## config.mk

```make
export PLATFORM = asap7
export DESIGN_NAME = sha_256_ctrl_flat
export DESIGN_NICKNAME = d
export VERILOG_FILES = /design/src/rtl/sha_256_ctrl_if.sv /design/src/rtl/sha_256_ctrl.sv /design/src/flat_wrapper.sv
export SDC_FILE = /design/constraint.sdc
export NUM_CORES = 2
export LEC_CHECK = 0
export BUFFER_PORTS_ARGS = -buffer_cell BUFx2_ASAP7_75t_R
export CORE_ASPECT_RATIO = 0.9
export CORE_MARGIN = 1
export CORE_UTILIZATION = 64
export CORNER = BC
export CTS_BUF_LIST = BUFx2_ASAP7_75t_R BUFx4_ASAP7_75t_R BUFx8_ASAP7_75t_R
export DETAILED_ROUTE_END_ITERATION = 16
export MAX_ROUTING_LAYER = M5
export PLACE_DENSITY = 0.89
export SLEW_MARGIN = 20
export SYNTH_ARGS = -nofsm -noshare
export SYNTH_HDL_FRONTEND = slang
export SYNTH_SLANG_ARGS = --single-unit
```

## constraint.sdc

```tcl
# times in ps, capacitances in fF
create_clock -name clk -period 836 [get_ports clk]
set_clock_uncertainty 20 [all_clocks]
set_input_delay 41.8 -clock clk [delete_from_list [all_inputs] [get_ports clk]]
set_output_delay 41.8 -clock clk [all_outputs]
set_load 2 [all_outputs]
```

## src/rtl/sha_256_ctrl_if.sv

```systemverilog
// Message-stream and digest handshake bundle for the sha_256 block sequencer.
// The master side produces message words and consumes the digest; the slave
// side is the controller.
interface sha_256_ctrl_if;
    logic [31:0]  s_data;
    logic         s_valid;
    logic         s_last;
    logic [2:0]   s_bytes;
    logic         s_ready;
    logic [255:0] hash;
    logic         hash_valid;
    logic         hash_ready;

    modport master (
        output s_data, s_valid, s_last, s_bytes, hash_ready,
        input  s_ready, hash, hash_valid
    );

    modport slave (
        input  s_data, s_valid, s_last, s_bytes, hash_ready,
        output s_ready, hash, hash_valid
    );
endinterface

```

## src/rtl/sha_256_ctrl.sv

```systemverilog
// Stream-to-block sequencer for one sha_256 core: packs big-endian words into
// 512-bit blocks, appends the 0x80 marker and 64-bit bit length, launches each
// block with a one-cycle enable and returns the digest on a held valid/ready.
// Optional feature: define SHA_CTRL_SHA224_EN to add the per-message 'mode'
// input (0 = SHA-224, 1 = SHA-256); otherwise core_operation = DEFAULT_OP.
module sha_256_ctrl #(
    parameter int unsigned DEFAULT_OP = 1,
    parameter int unsigned LEN_W      = 64
) (
    input  logic          clk,
    input  logic          rst,
`ifdef SHA_CTRL_SHA224_EN
    input  logic          mode,
`endif
    sha_256_ctrl_if.slave s,
    output logic [511:0]  core_data,
    output logic [63:0]   core_index,
    output logic [1:0]    core_operation,
    output logic          core_enable,
    input  logic [255:0]  core_hash,
    input  logic          core_ready,
    output logic          busy
);

    typedef enum logic [2:0] {StIdle, StFill, StPad, StStart, StWait, StDone} state_e;

    state_e             state_q, state_d;
    logic [31:0]        buf_q [16];
    logic [31:0]        buf_d [16];
    logic [3:0]         ptr_q, ptr_d;
    // Next word position to pad; 16 means the block is already full.
    logic [4:0]         pad_pos_q, pad_pos_d;
    logic [LEN_W-1:0]   bytes_q, bytes_d;
    logic [63:0]        blk_cnt_q, blk_cnt_d;
    logic               final_q, final_d;
    logic               len_pend_q, len_pend_d;
    // Marker word did not fit: the length block must start with 0x80000000.
    logic               mark_pend_q, mark_pend_d;
    logic [511:0]       core_data_q, core_data_d;
    logic [63:0]        core_index_q, core_index_d;
    logic               core_enable_q, core_enable_d;
    logic [255:0]       hash_q, hash_d;
    logic               hash_valid_q, hash_valid_d;
    logic               s_ready_q, s_ready_d;
    logic               busy_q, busy_d;
`ifdef SHA_CTRL_SHA224_EN
    logic               mode_q, mode_d;
`endif

    logic [2:0]         eff_bytes;
    logic [31:0]        keep_mask;
    logic [31:0]        mark_word;
    logic [LEN_W+2:0]   bits_ext;
    logic [63:0]        bit_len;
    logic [255:0]       digest;

    assign s.s_ready    = s_ready_q;
    assign s.hash       = hash_q;
    assign s.hash_valid = hash_valid_q;
    assign core_data    = core_data_q;
    assign core_index   = core_index_q;
    assign core_enable  = core_enable_q;
    assign busy         = busy_q;
`ifdef SHA_CTRL_SHA224_EN
    assign core_operation = {1'b0, mode_q};
    assign digest = mode_q ? core_hash : {core_hash[255:32], 32'h0};
`else
    assign core_operation = 2'(DEFAULT_OP);
    assign digest = core_hash;
`endif

    // Tail-word byte mask and in-word marker for the final word.
    always_comb begin
        eff_bytes = (s.s_bytes > 3'd4) ? 3'd4 : s.s_bytes;
        keep_mask = 32'hFFFF_FFFF;
        mark_word = 32'h0;
        case (eff_bytes)
            3'd0: begin keep_mask = 32'h0000_0000; mark_word = 32'h8000_0000; end
            3'd1: begin keep_mask = 32'hFF00_0000; mark_word = 32'h0080_0000; end
            3'd2: begin keep_mask = 32'hFFFF_0000; mark_word = 32'h0000_8000; end
            3'd3: begin keep_mask = 32'hFFFF_FF00; mark_word = 32'h0000_0080; end
            default: begin keep_mask = 32'hFFFF_FFFF; mark_word = 32'h0; end
        endcase
        bits_ext = {bytes_q, 3'b000};
        bit_len  = 64'(bits_ext);
    end

    // Next-state logic for the sequencer and all registered outputs.
    always_comb begin
        state_d       = state_q;
        buf_d         = buf_q;
        ptr_d         = ptr_q;
        pad_pos_d     = pad_pos_q;
        bytes_d       = bytes_q;
        blk_cnt_d     = blk_cnt_q;
        final_d       = final_q;
        len_pend_d    = len_pend_q;
        mark_pend_d   = mark_pend_q;
        core_data_d   = core_data_q;
        core_index_d  = core_index_q;
        core_enable_d = 1'b0;
        hash_d        = hash_q;
        hash_valid_d  = hash_valid_q;
`ifdef SHA_CTRL_SHA224_EN
        mode_d        = mode_q;
`endif

        unique case (state_q)
            StIdle: state_d = StFill;

            StFill: begin
                if (s.s_valid && s_ready_q) begin
`ifdef SHA_CTRL_SHA224_EN
                    if (!busy_q) mode_d = mode;
`endif
                    if (!s.s_last) begin
                        buf_d[ptr_q] = s.s_data;
                        ptr_d        = ptr_q + 4'd1;
                        bytes_d      = bytes_q + LEN_W'(4);
                        if (ptr_q == 4'd15) state_d = StStart;
                    end else begin
                        bytes_d = bytes_q + LEN_W'(eff_bytes);
                        ptr_d   = 4'd0;
                        if (eff_bytes < 3'd4) begin
                            buf_d[ptr_q] = (s.s_data & keep_mask) | mark_word;
                            pad_pos_d    = {1'b0, ptr_q} + 5'd1;
                        end else begin
                            buf_d[ptr_q] = s.s_data;
                            if (ptr_q != 4'd15) begin
                                buf_d[ptr_q + 4'd1] = 32'h8000_0000;
                                pad_pos_d           = {1'b0, ptr_q} + 5'd2;
                            end else begin
                                mark_pend_d = 1'b1;
                                pad_pos_d   = 5'd16;
                            end
                        end
                        state_d = StPad;
                    end
                end
            end

            StPad: begin
                if (len_pend_q) begin
                    for (int i = 0; i < 16; i++) buf_d[i] = 32'h0;
                    if (mark_pend_q) buf_d[0] = 32'h8000_0000;
                    buf_d[14]   = bit_len[63:32];
                    buf_d[15]   = bit_len[31:0];
                    final_d     = 1'b1;
                    len_pend_d  = 1'b0;
                    mark_pend_d = 1'b0;
                end else begin
                    for (int i = 0; i < 16; i++) begin
                        if (5'(i) >= pad_pos_q) buf_d[i] = 32'h0;
                    end
                    if (pad_pos_q <= 5'd14) begin
                        buf_d[14] = bit_len[63:32];
                        buf_d[15] = bit_len[31:0];
                        final_d   = 1'b1;
                    end else begin
                        len_pend_d = 1'b1;
                    end
                end
                state_d = StStart;
            end

            StStart: begin
                for (int i = 0; i < 16; i++) core_data_d[i*32 +: 32] = buf_q[i];
                blk_cnt_d     = blk_cnt_q + 64'd1;
                core_index_d  = blk_cnt_q + 64'd1;
                core_enable_d = 1'b1;
                state_d       = StWait;
            end

            StWait: begin
                if (core_ready) begin
                    if (final_q) begin
                        hash_d       = digest;
                        hash_valid_d = 1'b1;
                        state_d      = StDone;
                    end else if (len_pend_q) begin
                        state_d = StPad;
                    end else begin
                        state_d = StFill;
                    end
                end
            end

            StDone: begin
                if (s.hash_ready) begin
                    hash_valid_d = 1'b0;
                    ptr_d        = 4'd0;
                    bytes_d      = '0;
                    blk_cnt_d    = 64'd0;
                    final_d      = 1'b0;
                    len_pend_d   = 1'b0;
                    mark_pend_d  = 1'b0;
                    state_d      = StFill;
                end
            end

            default: state_d = StIdle;
        endcase

        s_ready_d = (state_d == StFill);
        busy_d    = !((state_d == StFill && ptr_d == 4'd0 && bytes_d == '0) ||
                      state_d == StDone || state_d == StIdle);
    end

    // Single register bank for the FSM, buffer and outputs; synchronous reset.
    always_ff @(posedge clk) begin
        if (rst) begin
            state_q       <= StIdle;
            for (int i = 0; i < 16; i++) buf_q[i] <= 32'h0;
            ptr_q         <= 4'd0;
            pad_pos_q     <= 5'd0;
            bytes_q       <= '0;
            blk_cnt_q     <= 64'd0;
            final_q       <= 1'b0;
            len_pend_q    <= 1'b0;
            mark_pend_q   <= 1'b0;
            core_data_q   <= '0;
            core_index_q  <= 64'd0;
            core_enable_q <= 1'b0;
            hash_q        <= '0;
            hash_valid_q  <= 1'b0;
            s_ready_q     <= 1'b0;
            busy_q        <= 1'b0;
`ifdef SHA_CTRL_SHA224_EN
            mode_q        <= 1'b1;
`endif
        end else begin
            state_q       <= state_d;
            buf_q         <= buf_d;
            ptr_q         <= ptr_d;
            pad_pos_q     <= pad_pos_d;
            bytes_q       <= bytes_d;
            blk_cnt_q     <= blk_cnt_d;
            final_q       <= final_d;
            len_pend_q    <= len_pend_d;
            mark_pend_q   <= mark_pend_d;
            core_data_q   <= core_data_d;
            core_index_q  <= core_index_d;
            core_enable_q <= core_enable_d;
            hash_q        <= hash_d;
            hash_valid_q  <= hash_valid_d;
            s_ready_q     <= s_ready_d;
            busy_q        <= busy_d;
`ifdef SHA_CTRL_SHA224_EN
            mode_q        <= mode_d;
`endif
        end
    end

endmodule

```

## src/flat_wrapper.sv

```systemverilog
// flat-port wrapper written by rule: the top's interface ports become plain ports
module sha_256_ctrl_flat 
#(
    parameter int unsigned DEFAULT_OP = 1,
    parameter int unsigned LEN_W      = 64
)
  (clk, rst, core_data, core_index, core_operation, core_enable, core_hash, core_ready, busy, s_s_data, s_s_valid, s_s_last, s_s_bytes, s_hash_ready, s_s_ready, s_hash, s_hash_valid);
  sha_256_ctrl_if s_i ();
  input  logic clk;
  input  logic rst;
  output logic [511:0] core_data;
  output logic [63:0] core_index;
  output logic [1:0] core_operation;
  output logic core_enable;
  input  logic [255:0] core_hash;
  input  logic core_ready;
  output logic busy;
  input wire logic [$bits(s_i.s_data)-1:0] s_s_data;
  input wire logic [$bits(s_i.s_valid)-1:0] s_s_valid;
  input wire logic [$bits(s_i.s_last)-1:0] s_s_last;
  input wire logic [$bits(s_i.s_bytes)-1:0] s_s_bytes;
  input wire logic [$bits(s_i.hash_ready)-1:0] s_hash_ready;
  output wire logic [$bits(s_i.s_ready)-1:0] s_s_ready;
  output wire logic [$bits(s_i.hash)-1:0] s_hash;
  output wire logic [$bits(s_i.hash_valid)-1:0] s_hash_valid;
  assign s_i.s_data = s_s_data;
  assign s_i.s_valid = s_s_valid;
  assign s_i.s_last = s_s_last;
  assign s_i.s_bytes = s_s_bytes;
  assign s_i.hash_ready = s_hash_ready;
  assign s_s_ready = s_i.s_ready;
  assign s_hash = s_i.hash;
  assign s_hash_valid = s_i.hash_valid;
  sha_256_ctrl #(.DEFAULT_OP(DEFAULT_OP), .LEN_W(LEN_W)) u_core (.clk(clk), .rst(rst), .s(s_i), .core_data(core_data), .core_index(core_index), .core_operation(core_operation), .core_enable(core_enable), .core_hash(core_hash), .core_ready(core_ready), .busy(busy));
endmodule
```

==> results.cfg <==
[critical_path]
r2r_end = u_core.buf_q[138]$_SDFFE_PP0P_
cp_data_arrival_time_ps = 650
crit_fanout = 55
reg2reg_from = u_core.state_q[2]$_SDFF_PP0_
cp-end-kind = flop
worstPathRequired_ps = 891
cp-start-kind = flop
rrSetupSlack_ps = 240
critPathKind = flop to flop
r2r_cells = 9

[global_route]
use_m4_pct = 10.4
grt_overflow = 0
grt_pass1_wl_um = 51300
grt_use_total_pct = 31.6
use_m2_pct = 49.0
gr-max-usage-layer = M3
grt_pass1_vias = 77383
grt_max_degree = 200
grt.m3_usage_pct = 49.5

[routing]
vias = 93005
wirelength_um = 37800
drc = 0
drtIter0Drc = 3759
dr.pass1.iters = 6
ant_nets = 0
routedWlPerCell_um = 3.70
avgViaCountPerCell = 9.11

[placed_design]
post-place-ws_ps = 273
dp_hpwl_um = 20500
gp_congestion = 0.789
io_buffer_count = 1132

[clock_tree]
cts_made_buffers = 164
htree_levels = 4
cts_tree = built
ctsRootBufferMaster = BUFx8
hold_buffers = 1327
clock_sinks = 1491
clk_latency_ps = 91
cts_setup_buffers = 0
cts_buffer_depth = 3
cts_resized = 0
clk_pin_slew_ps = 13

[floorplanning]
die_w_um = 43.5
die_y_um = 39.3
rows = 137
core_um2 = 1530
io_pins = 1135
die_area_um2 = 1710
initial_core_util_pct = 64.7

[synthesis]
synth_async_sr_flop_share_pct = 0
ys_seq_area_share_pct = 43.9
synthTopCellsByArea = DFFHQNx1, OA211x2, NAND2x1
syn_avg_cell_area_um2 = 0.128
yosys.area.top_type_share_pct = 43.9
netlist_area_um2 = 991
synth-xor-area-share_pct = 0.340
yosysWarnings = 1
synth_comb_area_leader = compound AO/OA/AOI/OAI gates
synthAdderAreaFrac_pct = 0
synth_seq_cells = 1491
yosys.area_share.simple_pct = 16.2
synth_compound_area_share_pct = 28.9
synth_flop_cell = DFFHQNx1
synth.most_common_cell = DFFHQNx1
yosysTopAreaCell = DFFHQNx1
synth_commonest_cells = DFFHQNx1, INVx1, OA211x2
synth_cell_types = 41
syn-num-nets = 8062
syn_inst = 7765

[worst_hold_path]
whs_endpoint = u_core.buf_q[379]$_SDFFE_PP0P_
hold_path_depth = 3
min_path_type = input pin to flop
hp-start = s_s_data[27]

[cells_and_area]
nFillCells = 5496
n_antenna_cell = 0
fin_nets = 10049
drive_above_1_share_pct = 43.7
area_growth_pct = 19.0
seqCellArea_um2 = 435
multi_input_area_um2 = 451
fin_util_pct = 77.0

[sta]
hold_violations = 0
fin_ws_ps = 240
slew_headroom_pct = -57.6
setup_tns_ps = 0
rsz0062_at_grt = no
tightest_slew_ps = 504
period_minus_slack_ps = 596
final-max-slew-violation-count = 329
setup_viol_count_final = 0
hold_slack_ps = 9.57
fmax_ghz = 1.68
period_share_pct = 71.3

[flow_run]
maxCapViolations = 0

[run_status]
outcome = complete, but fails checks
violations = max-slew violations

[pwr]
leakage_nw = 803
power.density_nw_per_um2 = 4630
ir_drop_uv = 2510
==> metrics by stage <==
stage / power [mW] / instance area [um2] / cells
6_report: 5.47 / 1180 / 10209
5_1_grt: 5.51 / 1180 / 10209
4_1_cts: 5.37 / 1180 / 10205
3_5_place_dp: 3.16 / 1040 / 8598
3_3_place_gp: 3.15 / 1040 / 8595
2_1_floorplan: 3.07 / 991 / 7765
==> power breakdown <==
group | internal, mW | switching (mW) | total, mW
logic | 0.204 | 0.276 | 0.481
clock network | 1.21 | 1.04 | 2.26
registers | 2.72 | 0.0121 | 2.73
total | 4.14 | 1.33 | 5.47
==> final cells by class <==
type | count | share of cell area [%]
inverters | 1269 | 4.71
multi-input cells | 4314 | 38.2
clock inverters | 19 | 0.189
tie cells | 2 | 0.00742
flip-flops and latches | 1491 | 36.9
repair buffers | 2510 | 15.8
well taps | 343 | 0.848
clock buffers | 261 | 3.42
==> state kept, by name, summed over array words and instances (netlist names), 3 cells and up <==
register,count
u_core.pad_pos_q,5
u_core.core_index,64
u_core.ptr_q,4
u_core.bytes_q,64
u_core.buf_q,512
u_core.blk_cnt_q,64
u_core.s.hash,256
u_core.core_data,512
u_core.state_q,3
==> layer usage <==
metal	vias to the layer above	routed length, um
M6	0	0
M1	30354	-
M4	2667	7300
M3	13032	17800
M5	0	3140
M2	46952	9490
M7	-	0
==> how the worst max path moves through the flow <==
stage / startpoint / endpoint / slack, ps
6_report: u_core.state_q[2]$_SDFF_PP0_ / u_core.buf_q[138]$_SDFFE_PP0P_ / 240
5_1_grt: u_core.state_q[2]$_SDFF_PP0_ / u_core.buf_q[139]$_SDFFE_PP0P_ / 234
3_5_place_dp: u_core.state_q[2]$_SDFF_PP0_ / u_core.buf_q[141]$_SDFFE_PP0P_ / 273
4_1_cts: u_core.state_q[2]$_SDFF_PP0_ / u_core.buf_q[139]$_SDFFE_PP0P_ / 275
2_1_floorplan: u_core.blk_cnt_q[4]$_SDFFE_PP0P_ / u_core.blk_cnt_q[63]$_SDFFE_PP0P_ / 448
3_3_place_gp: u_core.state_q[2]$_SDFF_PP0_ / u_core.buf_q[142]$_SDFFE_PP0P_ / 284
==> critical path, cell delays in order (launching register included) <==
cell,delay [ps]
DFFHQNx1,71
INVx1,41
OR3x4,80
NAND2x1,100
OAI21x1,19
NOR2x1,50
NAND2x1,93
OR2x2,48
AO221x1,24
INVx1,7
==> cells by family after synthesis <==
family,Yosys count
xor+xnor,21
simple gates,1788
compound gates,2505
other cells,2
flops,1491
buf+inv,1958
==> layout by cell type, fill, tap and decap left out, drive strengths merged, types with 10 or more instances in the layout <==
cell type / n
AND5: 10
AOI22: 47
OAI22: 43
AO22: 49
DFFHQN: 1491
OAI21: 189
NOR2: 269
OA22: 24
XNOR2: 16
AND4: 33
AO32: 96
AND3: 126
AO21: 544
OA21: 242
OR3: 140
NAND2: 806
OR2: 61
OR5: 31
AND2: 209
AOI21: 71
AO221: 213
AOI211: 24
INV: 1285
OA211: 937
BUF: 2771
OR4: 90
No activity file was read; power rests on OpenSTA's default activity.
